<file path="src/rtl/iterative_multiply_divide.sv">
// Multi-cycle signed MUL/MULH/DIV/REM unit: one bit per clock, with a one-cycle done pulse.
// Define MULDIV_DIVIDER_EN to build the divider; without it DIV/REM return illegal.
module iterative_multiply_divide #(
    parameter int DATA_WIDTH = 8,
    parameter int OP_WIDTH   = 2
) (
    input  logic                  _clock,
    input  logic                  _reset,
    input  logic                  _start,
    input  logic [OP_WIDTH-1:0]   _op,
    input  logic [DATA_WIDTH-1:0] _valA,
    input  logic [DATA_WIDTH-1:0] _valB,
    output logic                  busy,
    output logic                  done,
    output logic [DATA_WIDTH-1:0] result,
    output logic                  overflow,
    output logic                  divZero,
    output logic                  illegal
);
    localparam int W  = DATA_WIDTH;
    localparam int CW = $clog2(DATA_WIDTH);
    localparam logic [OP_WIDTH-1:0] OP_MUL  = OP_WIDTH'(0);
    localparam logic [OP_WIDTH-1:0] OP_MULH = OP_WIDTH'(1);
    localparam logic [OP_WIDTH-1:0] OP_DIV  = OP_WIDTH'(2);
    localparam logic [OP_WIDTH-1:0] OP_REM  = OP_WIDTH'(3);
`ifdef MULDIV_DIVIDER_EN
    localparam logic [W-1:0] MIN_VAL = {1'b1, {(W-1){1'b0}}};
`endif

    typedef enum logic [1:0] {S_IDLE, S_RUN, S_FIX, S_DONE} state_t;

    state_t              state_q, state_d;
    logic [CW-1:0]       cnt_q, cnt_d;
    logic [OP_WIDTH-1:0] op_q, op_d;
    logic                neg_q, neg_d;
    logic [W:0]          mag_b_q, mag_b_d;
    logic [W:0]          acc_q, acc_d;
    logic [W-1:0]        lo_q, lo_d;
    logic [W-1:0]        result_q, result_d;
    logic                overflow_q, overflow_d;
    logic                div_zero_q, div_zero_d;
    logic                illegal_q, illegal_d;
`ifdef MULDIV_DIVIDER_EN
    logic                rem_neg_q, rem_neg_d;
    logic [W:0]          shifted;
`endif

    logic [W-1:0]   mag_a;
    logic [W:0]     b_ext;
    logic [W:0]     sum;
    logic [2*W-1:0] prod;
    logic [2*W-1:0] sprod;
    logic           is_div_op;

    always_comb begin
        mag_a     = _valA[W-1] ? -_valA : _valA;
        b_ext     = {_valB[W-1], _valB};
        is_div_op = (_op == OP_DIV) || (_op == OP_REM);
        sum       = acc_q + (lo_q[0] ? mag_b_q : '0);
        prod      = {acc_q[W-1:0], lo_q};
        sprod     = neg_q ? -prod : prod;
`ifdef MULDIV_DIVIDER_EN
        shifted   = {acc_q[W-1:0], lo_q[W-1]};
`endif
    end

    always_comb begin
        state_d    = state_q;
        cnt_d      = cnt_q;
        op_d       = op_q;
        neg_d      = neg_q;
        mag_b_d    = mag_b_q;
        acc_d      = acc_q;
        lo_d       = lo_q;
        result_d   = result_q;
        overflow_d = overflow_q;
        div_zero_d = div_zero_q;
        illegal_d  = illegal_q;
`ifdef MULDIV_DIVIDER_EN
        rem_neg_d  = rem_neg_q;
`endif
        case (state_q)
            S_IDLE: begin
                if (_start) begin
                    overflow_d = 1'b0;
                    div_zero_d = 1'b0;
                    illegal_d  = 1'b0;
                    op_d       = _op;
                    neg_d      = _valA[W-1] ^ _valB[W-1];
                    lo_d       = mag_a;
                    mag_b_d    = _valB[W-1] ? -b_ext : b_ext;
                    acc_d      = '0;
                    cnt_d      = CW'(W - 1);
                    state_d    = S_RUN;
`ifdef MULDIV_DIVIDER_EN
                    rem_neg_d  = _valA[W-1];
                    if (is_div_op) begin
                        if (_valB == '0) begin
                            state_d    = S_DONE;
                            div_zero_d = 1'b1;
                            result_d   = (_op == OP_DIV) ? '1 : _valA;
                        end else if (_valA == MIN_VAL && _valB == '1) begin
                            state_d    = S_DONE;
                            overflow_d = (_op == OP_DIV);
                            result_d   = (_op == OP_DIV) ? MIN_VAL : '0;
                        end
                    end
`else
                    if (is_div_op) begin
                        state_d   = S_DONE;
                        illegal_d = 1'b1;
                        result_d  = '0;
                    end
`endif
                end
            end
            S_RUN: begin
                cnt_d = cnt_q - CW'(1);
                if (cnt_q == '0) state_d = S_FIX;
`ifdef MULDIV_DIVIDER_EN
                if (op_q == OP_DIV || op_q == OP_REM) begin
                    // Restoring step: remainder in acc, dividend shifts out of lo as quotient shifts in.
                    if (shifted >= mag_b_q) begin
                        acc_d = shifted - mag_b_q;
                        lo_d  = {lo_q[W-2:0], 1'b1};
                    end else begin
                        acc_d = shifted;
                        lo_d  = {lo_q[W-2:0], 1'b0};
                    end
                end else begin
                    acc_d = {1'b0, sum[W:1]};
                    lo_d  = {sum[0], lo_q[W-1:1]};
                end
`else
                acc_d = {1'b0, sum[W:1]};
                lo_d  = {sum[0], lo_q[W-1:1]};
`endif
            end
            S_FIX: begin
                state_d = S_DONE;
                case (op_q)
                    OP_MUL: begin
                        result_d   = sprod[W-1:0];
                        overflow_d = sprod[2*W-1:W] != {W{sprod[W-1]}};
                    end
                    OP_MULH: result_d = sprod[2*W-1:W];
`ifdef MULDIV_DIVIDER_EN
                    OP_DIV:  result_d = neg_q ? -lo_q : lo_q;
                    OP_REM:  result_d = rem_neg_q ? -acc_q[W-1:0] : acc_q[W-1:0];
`endif
                    default: ;
                endcase
            end
            S_DONE: state_d = S_IDLE;
            default: state_d = S_IDLE;
        endcase
    end

    always_ff @(posedge _clock) begin
        if (_reset) begin
            state_q    <= S_IDLE;
            cnt_q      <= '0;
            op_q       <= '0;
            neg_q      <= 1'b0;
            mag_b_q    <= '0;
            acc_q      <= '0;
            lo_q       <= '0;
            result_q   <= '0;
            overflow_q <= 1'b0;
            div_zero_q <= 1'b0;
            illegal_q  <= 1'b0;
`ifdef MULDIV_DIVIDER_EN
            rem_neg_q  <= 1'b0;
`endif
        end else begin
            state_q    <= state_d;
            cnt_q      <= cnt_d;
            op_q       <= op_d;
            neg_q      <= neg_d;
            mag_b_q    <= mag_b_d;
            acc_q      <= acc_d;
            lo_q       <= lo_d;
            result_q   <= result_d;
            overflow_q <= overflow_d;
            div_zero_q <= div_zero_d;
            illegal_q  <= illegal_d;
`ifdef MULDIV_DIVIDER_EN
            rem_neg_q  <= rem_neg_d;
`endif
        end
    end

    assign busy     = (state_q == S_RUN) || (state_q == S_FIX);
    assign done     = (state_q == S_DONE);
    assign result   = result_q;
    assign overflow = overflow_q;
    assign divZero  = div_zero_q;
    assign illegal  = illegal_q;

endmodule

</file>
<file path="config.mk">
export PLATFORM = asap7
export DESIGN_NAME = iterative_multiply_divide
export DESIGN_NICKNAME = d
export VERILOG_FILES = /design/src/rtl/iterative_multiply_divide.sv
export SDC_FILE = /design/constraint.sdc
export NUM_CORES = 1
export LEC_CHECK = 0
export BUFFER_PORTS_ARGS = -buffer_cell BUFx2_ASAP7_75t_R
export CORE_MARGIN = 2
export CORE_UTILIZATION = 40
export CORNER = BC
export CTS_BUF_LIST = BUFx8_ASAP7_75t_R
export DETAILED_ROUTE_END_ITERATION = 6
export PLACE_DENSITY_LB_ADDON = 0.05
export SYNTH_ARGS = -nofsm -noshare
export SYNTH_HDL_FRONTEND = slang
export SYNTH_SLANG_ARGS = --single-unit
</file>
<file path="constraint.sdc">
# times in ps, capacitances in fF
create_clock -name _clock -period 345 [get_ports _clock]
set_clock_uncertainty 20 [all_clocks]
set_input_delay 34.5 -clock _clock [delete_from_list [all_inputs] [get_ports _clock]]
set_output_delay 34.5 -clock _clock [all_outputs]
set_load 1 [all_outputs]
</file>
Word-level counts from Yosys, hierarchy flattened:

Index checks and enable logic that the tools add are counted.
W data, S select, Z words.

* add/sub/neg operators: 5
* eq/ne operators: 12
* multiplexer cells: 22
* bitwise logic cells: 1
* reductions and logical operators: 12

Operators by type and width (count)
* $pmux W8 S2: 3
* $mux W8: 4
* $mux W9: 3
* $pmux W9 S2: 1
* $mux W16: 1
* $neg A16 Y16: 1
* $add A9 B9 Y9: 1
* $neg A9 Y9: 1
* $eq A2 B2 Y1 const B: 4
* $ne A8 B8 Y1: 1
* $neg A8 Y8: 1
* $pmux W2 S4: 1
* $mux W2: 3
* $ne A2 B2 Y1 const B: 3
* $pmux W3 S2: 1
* $reduce_and A2 Y1: 3
* $eq A2 B1 Y1 const B: 2
* $logic_not A2 Y1: 2
* $reduce_and A4 Y1: 1
* $reduce_bool A2 Y1: 2
* $logic_not A3 Y1: 1
* $mux W1: 3
* $mux W3: 1
* $ne A3 B1 Y1 const B: 1
* 6 further kinds: 7

* bits in registers: 44
* bits of input ports: 21
* output and inout bits: 13
* word-level logic and storage cells: 62

Longest topological paths before layout:

Gate-level depths: netlist of the first run.

* depth in word-level cells: 5
* mapped depth: 13
* gate-level depth less buffers: 11

Worst setup path before layout of the first run:

Ideal clock, no wire load.

* kind: flip-flop to flip-flop
* from: register lo_q[0]
* to: register acc_q[6]
* library setup time: 8.9 ps
* data arrival time: 329.1 ps
* data required time: 316.1 ps
* setup slack: -13.0 ps
* cell stages (with the launch flop): 14
* path buffers: 2
* period minus slack after synthesis: 358.0 ps
* cell sequence: DFFHQNx1 BUFx2 BUFx2 NOR2x1 FAx1 INVx1 FAx1 OAI21x1 AO32x1 AO22x1 AO32x1 AO31x2 AND4x1 OR3x1

* cells in the longest elaborated chain, start to end: 3

RTL lines
* from (decl): RTL line 38 `logic [W-1:0] lo_q, lo_d;`
* from (signal assigned): RTL line 182 `lo_q <= lo_d;`
* $mux W9: RTL line 59 `sum = acc_q + (lo_q[0] ? mag_b_q : '0);`
* $add A9 B9 Y9: RTL line 59
* $pmux W9 S2: RTL line 82 `case (state_q)`
* to (signal assigned): RTL line 166 `acc_q <= '0;`
* to (signal assigned): RTL line 181 `acc_q <= acc_d;`
* to (decl): RTL line 37 `logic [W:0] acc_q, acc_d;`

No other way between the ends.
A chain may end at the register's enable or synchronous reset.

Worst setup path in the final report of the first run:

* from: register mag_b_q[0]
* to: register acc_q[6]

* cells in the longest elaborated chain, start to end: 3

RTL lines
* from (decl): RTL line 36 `logic [W:0] mag_b_q, mag_b_d;`
* from (signal assigned): RTL line 180 `mag_b_q <= mag_b_d;`
* $mux W9: RTL line 59
* $add A9 B9 Y9: RTL line 59
* $pmux W9 S2: RTL line 82

No other way between the ends.

==> metrics.yaml, run 1 <==
status: "finished clean"
tightest_slew_ps: 111.8
cts-buffers-inserted: 5
globalRouteTotalUtil: 0.05579
start_kind: "flip-flop"
ys.flop_type: "DFFHQNx1"
finalCriticalPeriod_ps: 317.1
peakVddDrop_mv: 3.206
p_seq_frac: 0.371
synth_common_cells: "DFFHQNx1 (41), INVx1 (31), OA21x2 (27), AND2x2 (25), XNOR2x2 (25)"
synth.avg_cell_area_um2: 0.1237
ant_nets: 0
cts_tree: "done"
drv_slew: 0
post-route-period-util: 0.9190
rsz0062_at_grt: "false"
diodes: 0
drt_iter0_drc: 55
whs_ps: 1.385
setup_slack_ps: 27.94
final_area_um2: 50.23
path_buf_inv: 1
arrival_ps: 333
die_height_um: 14.67
dp.cells: 458
switching_share: 0.3433
fin_util: 0.4625
clock-root-buffer: "BUFx8"
required_ps: 361
synthTopCellsByArea: "DFFHQNx1 (26%), XNOR2x2 (8.8%), OA21x2 (6.1%), AND2x2 (4.8%), NAND2x1 (4.6%)"
path_cells: "NOR3x1 > FAx1 > INVx1 > FAx1 > OAI21x1 > AO32x1 > AO22x1 > AO32x1 > AO31x2 > AND4x1 > OR3x1"
gr-total-overflow: 0
syn-instance-count: 368
io_buffers: 32
rows: 38
synth-seq-cells: 41
max_stage_delay_ps: 46
grt_max_degree: 24
area_delta_synth_final_pct: 10.38
placed_area_um2: 48.80
pwr-share-comb: 0.393
drv_cap: 0
p_switching_uw: 220.7
synth_top_cell_by_area: "DFFHQNx1"
final_cells: 469
endpoint_kind: "flip-flop"
crit_type: "flip-flop to flip-flop"
synth_nets: 391
yosysWarnings: 1
die_w_um: 14.67
fmax_mhz: 3154
min_path_type: "input port to flip-flop"
ys_seq_area_frac: 0.2627
tns_ps: 0
start_util: 0.4190
hold_violations: 0
clkTransAtPathRegs_ps: 13
drive_gt1_frac: 0.4275
via_count: 3243
yosys.cell_types.count: 37
vias_per_cell: 6.915
slew_headroom: 0.6505
setup_viol: 0
p_leak_nw: 32.68
ys_async_sr_fraction: 0
yosysMostFrequentCell: "DFFHQNx1"
p_per_area_nw_per_um2: 12800
grt_pass1_wl_um: 1569
wl_um: 961
first_pass_iters: 3
place_hpwl_um: 721.9
insertion_delay_ps: 38
grt_pass1_vias: 3123
ios: 34
nFillCells: 616
cp_slowest_cell: "DFFHQNx1"
clkSinkCount: 41
htree_levels: 2
pre_cts_ws_ps: 27.71
clk_path_buf_depth: 2
critPathMaxFanout: 4
route.detailed.wl_per_inst_um: 2.049
design.core.area_um2: 108.6
gp_congestion: 0.5614
power.total_uw: 643.0
die_area_um2: 215.1
syn_area_um2: 45.50
post_cts_resized: 0
drcViolationCount: 0
nNetsFinal: 415
yosysTopAreaCellShare: 0.2627
critical_path.top_delay_family: "compound AO/OA/AOI/OAI gates"
internal-power_uw: 422.2
p_clk_frac: 0.236
[per-layer routing]
| metal | up-vias | routed length (µm) | GRT usage |
|---|---|---|---|
| M7 | - | 0 | 0 |
| M6 | 0 | 0 | 0 |
| M5 | 0 | 19 | 0.01188 |
| M4 | 20 | 59 | 0.02027 |
| M3 | 102 | 440 | 0.1065 |
| M2 | 1804 | 442 | 0.1329 |
| M1 | 1317 | - | - |
[layout make-up]
cell class | count | area [µm²] | share of cell area
timing repair buffer | 43 | 3.251 | 0.06473
sequential | 41 | 11.96 | 0.2380
clock inverter | 2 | 0.1604 | 0.003193
clock buffer | 6 | 1.050 | 0.02090
inverter | 31 | 1.356 | 0.02700
multi-input combinational | 269 | 30.20 | 0.6012
tie | 1 | 0.04374 | 0.0008708
tap | 76 | 2.216 | 0.04412
[repair_timing]
| action | in CTS | in global routing |
|---|---|---|
| endpoints found under the hold margin | 3 | 0 |
| hold buffers | 3 | 0 |
| setup buffers | 0 | 0 |
| setup endpoints to repair | 0 | 0 |
[worst paths after layout]
kind | end | startpoint | cells after the start | slack [ps]
setup reg to reg | acc_q[6] | mag_b_q[0] | 11 | 28
setup / recovery | acc_q[6] | mag_b_q[0] | 11 | 28
hold reg to reg | result[0] | result[0] | 2 | 28
hold / removal | mag_b_q[0] | _valB[0] | 2 | 1
[kinds of logic (layout without fill, tap and decap cells)]
family	after synthesis	after routing	share of synthesized area
AO/OA/AOI/OAI	108	108	0.2778
XOR/XNOR	36	36	0.1278
adder cells (fa/ha/maj)	3	3	0.01186
buffers and inverters	57	82	0.07273
flip-flops	41	41	0.2627
other	1	1	0.0009612
AND/OR/NAND/NOR	122	122	0.2461
[cells in the final DEF, fill, tap and decap left out, types with 15 or more instances in the layout]
master,synthesis,routed
NAND2x1,24,24
XNOR2x2,25,25
OR3x1,15,15
AND2x2,25,25
DFFHQNx1,41,41
INVx1,31,31
BUFx2,23,35
AO21x1,21,21
NOR2x1,20,20
OA21x2,27,27
[power by group through the flow]
| stage | registers (mW) | clock network, mW | logic [mW] |
|---|---|---|---|
| after global placement | 0.244 | 0 | 0.252 |
| final | 0.238 | 0.152 | 0.253 |
| after detailed placement | 0.244 | 0 | 0.253 |
| after CTS | 0.238 | 0.154 | 0.254 |
| after floorplan | 0.234 | 0 | 0.233 |
| after global routing | 0.240 | 0.160 | 0.264 |
[registers in the layout (all words and copies together) (netlist names)]
register  count
overflow      1
op_q          1
result        8
state_q       2
illegal       1
neg_q         1
lo_q          8
acc_q         8
mag_b_q       8
cnt_q         3
No activity file was read; power rests on OpenSTA's default activity.
==> run 2, diff against run 1 <==
--- a/config.mk
+++ b/config.mk
@@ -5,12 +5,12 @@
 export SDC_FILE = /design/constraint.sdc
 export NUM_CORES = 1
 export LEC_CHECK = 0
-export BUFFER_PORTS_ARGS = -buffer_cell BUFx2_ASAP7_75t_R
 export CORE_MARGIN = 2
 export CORE_UTILIZATION = 40
 export CORNER = BC
 export CTS_BUF_LIST = BUFx8_ASAP7_75t_R
 export DETAILED_ROUTE_END_ITERATION = 6
+export DONT_BUFFER_PORTS = 1
 export PLACE_DENSITY_LB_ADDON = 0.05
 export SYNTH_ARGS = -nofsm -noshare
 export SYNTH_HDL_FRONTEND = slang
==> run 2 against run 1 <==
Maximum frequency is 0.60% higher; worst setup slack better by 1.9 ps; register-to-register slack better by 2 ps; count of clock-buffer cells in the layout down 1; worst hold slack worse by 0.32 ps; utilization shrank 1.5 points; die area unchanged; total power decreased by 3.1%; first-iteration DRC count rose by 24%; sequential share of layout area up 0.78 points; critical endpoint unchanged; largest cell class unchanged; highest routed layer unchanged.
==> metrics.yaml, run 2 (synthesis results as in run 1) <==
insertion_delay_ps: 38  # about the same
hp-start: "_reset"
start_util: 0.4190  # unchanged
final_cells: 449  # -4.3%
internal-power_uw: 406.5  # -3.7%
clock-root-buffer: "BUFx8"
rsz0062_at_grt: "false"
setup_slack_ps: 29.83  # +1.886 ps
arrival_ps: 332  # about the same
diodes: 0  # unchanged
cts_setup_buffers: 0  # unchanged
regToRegEndpoint: "acc_q[6]"
cp_slowest_cell: "DFFHQNx1"
finalCriticalPeriod_ps: 315.2  # -1.886 ps
tns_ps: 0  # unchanged
area_delta_synth_final_pct: 6.889
post_cts_resized: 0  # unchanged
cp.depth: 11  # unchanged
gr-total-overflow: 0  # unchanged
route.detailed.wl_per_inst_um: 2.200  # +7.4%
p_switching_uw: 216.3  # -2.0%
path_buf_inv: 1  # unchanged
vias_per_cell: 7.089  # +2.5%
nNetsFinal: 395  # -4.8%
clkSinkCount: 41  # unchanged
path_cells: "NOR3x1 > FAx1 > INVx1 > FAx1 > OAI21x1 > AO32x1 > AO22x1 > AO32x1 > AO31x2 > AND4x1 > OR3x1"
fin_util: 0.4479  # -0.01464
die_height_um: 14.67  # unchanged
critPathCapture: "acc_q[6]"
hold_violations: 0  # unchanged
peakVddDrop_mv: 3.132  # -2.3%
grt_pass1_wl_um: 1547  # -1.4%
io_buffers: 0  # -100%
clkTransAtPathRegs_ps: 14  # about the same
max_stage_delay_ps: 49  # +3 ps
drv_slew: 0  # unchanged
grt_max_degree: 32  # +33%
rows: 38  # unchanged
p_per_area_nw_per_um2: 12800  # about the same
switching_share: 0.3473  # +0.003988
r2r-start: "lo_q[0]"
start_kind: "flip-flop"
status: "finished clean"
design.core.area_um2: 108.6  # unchanged
multi_input_area_um2: 30.20  # unchanged
wl_um: 988  # +2.8%
endpoint_kind: "flip-flop"
fmax_mhz: 3173  # +0.60%
drcViolationCount: 0  # unchanged
seq_area_um2: 11.96  # unchanged
post-route-period-util: 0.9135  # -0.005467
final_common_cell: "DFFHQNx1"
r2r_cells: 11  # unchanged
layout_common_cells: "DFFHQNx1 (41), INVx1 (31), OA21x2 (27)"
crit_type: "flip-flop to flip-flop"
nFillCells: 585  # -5.0%
globalRouteTotalUtil: 0.05614  # +0.0003495
die_w_um: 14.67  # unchanged
cts-buffers-inserted: 5  # unchanged
place_hpwl_um: 718.8  # -0.43%
reg2reg_slack_ps: 30  # +2 ps
setup_viol: 0  # unchanged
min_path_type: "input port to flip-flop"
critPathMaxFanout: 4  # unchanged
ios: 34  # unchanged
tightest_slew_ps: 154.2  # +42.41 ps
critical_path.top_delay_family: "compound AO/OA/AOI/OAI gates"
cts_tree: "done"
via_count: 3183  # -1.9%
ant_nets: 0  # unchanged
drive_gt1_frac: 0.3968  # -0.03070
required_ps: 362  # about the same
dp.cells: 426  # -7.0%
drt_iter0_drc: 68  # +24%
pwr-share-comb: 0.393  # about the same
first_pass_iters: 4  # +1
htree_levels: 2  # unchanged
startpoint: "lo_q[0]"
die_area_um2: 215.1  # unchanged
drv_cap: 0  # unchanged
clk_path_buf_depth: 2  # unchanged
slew_headroom: 0.5180  # -0.1325
p_seq_frac: 0.383  # +0.012
p_clk_frac: 0.223  # -0.013
p_leak_nw: 31.54  # -3.5%
grt_pass1_vias: 2947  # -5.6%
gp_congestion: 0.5691  # +1.4%
pre_cts_ws_ps: 25.73  # -1.975 ps
## run 2: cell types whose count changed in the layout (fill, tap and decap cells not counted)
| cell | previous run | this run |
|---|---|---|
| BUFx2 | 35 | 15 |
| BUFx8 | 6 | 5 |
| INVx2 | 0 | 1 |
| INVx3 | 1 | 2 |
| INVx4 | 1 | 0 |
## run 2: final cells by class
| type | count | share of cell area |
|---|---|---|
| tie cells | 1 | 0.0008993 |
| clock inverters | 3 | 0.004197 |
| repair buffers | 23 | 0.03687 |
| well taps | 76 | 0.04556 |
| clock buffers | 5 | 0.01799 |
| multi-input cells | 269 | 0.6208 |
| inverters | 31 | 0.02788 |
| flip-flops and latches | 41 | 0.2458 |
## run 2: how the worst min path moves through the flow
stage                       to  slack (ps)  cells after the start
floorplan             cnt_q[1]          18                      2
global placement    mag_b_q[7]          12                      1
detailed placement  mag_b_q[7]          14                      1
CTS                 mag_b_q[2]         0.8                      2
global route        mag_b_q[2]        0.02                      2
finish                acc_q[7]           1                      2
## run 2: layer usage
layer	global-route usage	wire (µm)	part of all wire	vias up
M1	-	-	-	1276
M2	0.1342	435	0.44	1764
M3	0.1062	453	0.46	125
M4	0.02193	78	0.079	18
M5	0.01112	20	0.020	0
M6	0	0	0	0
M7	0	0	0	-
## run 2: power groups by stage
stage | registers (mW) | clock network, mW | logic [mW]
finish | 0.239 | 0.139 | 0.245
global route | 0.241 | 0.147 | 0.256
CTS | 0.239 | 0.143 | 0.246
detailed placement | 0.245 | 0 | 0.239
global placement | 0.245 | 0 | 0.239
floorplan | 0.234 | 0 | 0.233
## run 2: repair_timing
item / CTS / global route
endpoints found under the hold margin: 14 / 0
setup endpoints to repair: 0 / 0
hold buffers: 15 / 0
## run 2: metrics by stage
| stage | area [µm²] | hold slack [ps] | total power [mW] |
|---|---|---|---|
| finish | 48.64 | 1.068 | 0.6228 |
| global route | 48.64 | 0.02017 | 0.6437 |
| CTS | 48.64 | 0.7736 | 0.6280 |
| detailed placement | 46.47 | 13.55 | 0.4841 |
| global placement | 46.47 | 12.09 | 0.4838 |
| floorplan | 45.59 | 18.10 | 0.4675 |
==> run 3, diff against run 2 <==
--- a/config.mk
+++ b/config.mk
@@ -5,6 +5,8 @@
 export SDC_FILE = /design/constraint.sdc
 export NUM_CORES = 1
 export LEC_CHECK = 0
+export ABC_AREA = 1
+export CAP_MARGIN = 20
 export CORE_MARGIN = 2
 export CORE_UTILIZATION = 40
 export CORNER = BC
==> run 3 against run 2 <==
Critical path depth did not move; largest power group unchanged; die area increased by 5.2%; clock power about the same; worst setup slack better by 57 ps; critical endpoint is now acc_q[5]; critical path type unchanged; combinational power grew 24%; synthesized cell count is 16% higher.
==> metrics.yaml, run 3 <==
status: "finished clean"
start_kind: "flip-flop"
syn-instance-count: 427  # +16%
nFillCells: 657  # +12%
p_switching_uw: 267.4  # +24%
yosys.cell_types.count: 36  # -2.7%
pre_cts_ws_ps: 86.96  # +61.23 ps
final_cells: 516  # +15%
grt_max_degree: 23  # -28%
ios: 34  # unchanged
path_buf_inv: 2  # +1
grt_pass1_wl_um: 1567  # +1.3%
design.core.area_um2: 118.4  # +9.0%
synth_nets: 450  # +15%
place_hpwl_um: 761.9  # +6.0%
tightest_slew_ps: 110.2  # -44.04 ps
ys_async_sr_fraction: 0  # unchanged
r2r-start: "acc_q[0]"
required_ps: 351  # -11 ps
die_w_um: 15.04  # +2.6%
finalCriticalPeriod_ps: 258.2  # -56.98 ps
drt_iter0_drc: 48  # -29%
synth.avg_cell_area_um2: 0.1142  # -7.6%
yosysTopAreaCellShare: 0.2451  # -0.01759
reg2reg_slack_ps: 87  # +57 ps
drive_gt1_frac: 0.2982  # -0.09862
area_delta_synth_final_pct: 5.860
rows: 40  # +5.3%
path_cells: "INVx1 > AND2x2 > FAx1 > INVx1 > MAJx2 > AO21x1 > NAND2x1 > AOI21x1 > AND2x2 > OR2x2 > AOI21x1"
rsz0062_at_grt: "false"
synth-seq-cells: 41  # unchanged
wl_um: 964  # -2.4%
regToRegEndpoint: "acc_q[5]"
first_pass_iters: 3  # -1
diodes: 0  # unchanged
tns_ps: 0  # unchanged
synthTopCellsByArea: "DFFHQNx1 (25%), NAND2x1 (10%), NOR2x1 (8.8%), AOI21x1 (7.2%), XOR2x2 (6.9%)"
whs_endpoint: "mag_b_q[2]"
drv_cap: 0  # unchanged
layout_common_cells: "NAND2x1 (57), INVx1 (55), NOR2x1 (49)"
cts_tree: "done"
crit_type: "flip-flop to flip-flop"
drcViolationCount: 0  # unchanged
via_count: 3242  # +1.9%
seq_area_um2: 11.96  # unchanged
die_area_um2: 226.2  # +5.2%
power.total_uw: 688.4  # +11%
gp_congestion: 0.5617  # -1.3%
yosysMostFrequentCell: "NAND2x1"
whs_path_depth: 4  # +2
clkTransAtPathRegs_ps: 13  # about the same
slew_headroom: 0.6556  # +0.1376
dp.cells: 489  # +15%
cts-buffers-inserted: 5  # unchanged
yosysWarnings: 1  # unchanged
insertion_delay_ps: 38  # about the same
internal-power_uw: 421.0  # +3.6%
fmax_mhz: 3873  # +22%
p_seq_frac: 0.356  # -0.027
critical_path.top_delay_family: "simple AND/OR/NAND/NOR gates"
clk_path_buf_depth: 2  # unchanged
min_path_type: "input port to flip-flop"
drv_slew: 0  # unchanged
gr-total-overflow: 0  # unchanged
max_stage_delay_ps: 62  # +14 ps
p_per_area_nw_per_um2: 13330  # +4.1%
clock-root-buffer: "BUFx8"
whs_ps: 1.046  # -0.02155 ps
r2r_cells: 11  # unchanged
htree_levels: 2  # unchanged
clkSinkCount: 41  # unchanged
nNetsFinal: 458  # +16%
globalRouteTotalUtil: 0.05297  # -0.003166
die_height_um: 15.04  # +2.6%
p_clk_frac: 0.201  # -0.022
hp-start: "_valB[1]"
synth_common_cells: "NAND2x1 (57), INVx1 (55), NOR2x1 (49), DFFHQNx1 (41)"
route.detailed.wl_per_inst_um: 1.868  # -15%
syn_area_um2: 48.77  # +7.2%
setup_slack_ps: 86.80  # +56.98 ps
p_leak_nw: 33.13  # +5.0%
post-route-period-util: 0.7484  # -0.1652
start_util: 0.4119  # -0.007093
hold_violations: 0  # unchanged
grt_pass1_vias: 3146  # +6.8%
cp_slowest_cell: "DFFHQNx1"
vias_per_cell: 6.283  # -11%
multi_input_area_um2: 31.78  # +5.3%
ys.flop_type: "DFFHQNx1"
setup_viol: 0  # unchanged
peakVddDrop_mv: 6.032  # +93%
final_common_cell: "NAND2x1"
ys_seq_area_frac: 0.2451  # -0.01759
io_buffers: 0  # unchanged
synth_top_cell_by_area: "DFFHQNx1"
pwr-share-comb: 0.444  # +0.051
endpoint_kind: "flip-flop"
ant_nets: 0  # unchanged
arrival_ps: 264  # -68 ps
switching_share: 0.3884  # +0.04113
critPathMaxFanout: 7  # +3
post_cts_resized: 0  # unchanged
-- run 3: stage by stage --
stage,util,instance area (µm²)
after floorplan,-,48.77
after global placement,0.4153,49.16
after detailed placement,0.4153,49.16
after CTS,0.4361,51.63
after global routing,0.4361,51.63
final,0.4361,51.63
-- run 3: cell families after synthesis --
group / share of synthesized area
flip-flops: 0.2451
AND/OR/NAND/NOR: 0.2906
XOR/XNOR: 0.09268
AO/OA/AOI/OAI: 0.2574
buffers and inverters: 0.1022
other: 0.0008969
adder cells (fa/ha/maj): 0.01106
-- run 3: what timing repair did --
| action | in CTS | in global routing |
|---|---|---|
| hold endpoints to repair | 26 | 0 |
| hold buffers | 19 | 0 |
| setup buffers | 0 | 0 |
-- run 3: how the worst max path moves through the flow --
stage             start  cells past startpoint       end  slack, ps
2_1_floorplan   lo_q[0]                     12  acc_q[5]         78
3_3_place_gp   acc_q[0]                     11  acc_q[5]         90
3_5_place_dp   acc_q[0]                     11  acc_q[5]         87
4_1_cts        acc_q[0]                     11  acc_q[5]         86
5_1_grt        acc_q[0]                     11  acc_q[5]         79
6_report       acc_q[0]                     11  acc_q[5]         87
-- run 3: power groups by stage --
stage | logic, mW | clock network, mW | registers, mW
floorplan | 0.298 | 0 | 0.240
global placement | 0.298 | 0 | 0.251
detailed placement | 0.299 | 0 | 0.251
CTS | 0.308 | 0.141 | 0.245
global route | 0.324 | 0.146 | 0.246
finish | 0.305 | 0.138 | 0.245
-- run 3: cell type report --
cell class,count,share of cell area
Clock buffer,5,0.01694
Clock inverter,3,0.003954
Inverter,60,0.05394
Multi-Input combinational cell,304,0.6156
Sequential cell,41,0.2316
Tap cell,80,0.04518
Tie cell,1,0.0008472
Timing Repair Buffer,22,0.03191
-- run 3: worst register-to-register path: stages (launching register included) --
cell and delay [ps]:
DFFHQNx1 62, INVx1 10, AND2x2 17, FAx1 15, INVx1 16, MAJx2 22, AO21x1 18, NAND2x1 12
AOI21x1 11, AND2x2 18, OR2x2 17, AOI21x1 8
-- run 3: per-layer routing --
| layer | wire length, µm | track usage | up-vias | share of wire |
|---|---|---|---|---|
| M1 | - | - | 1365 | - |
| M2 | 433 | 0.1230 | 1757 | 0.45 |
| M3 | 445 | 0.1017 | 97 | 0.46 |
| M4 | 60 | 0.02068 | 23 | 0.062 |
| M5 | 26 | 0.01216 | 0 | 0.027 |
| M6 | 0 | 0 | 0 | 0 |
| M7 | 0 | 0 | - | 0 |
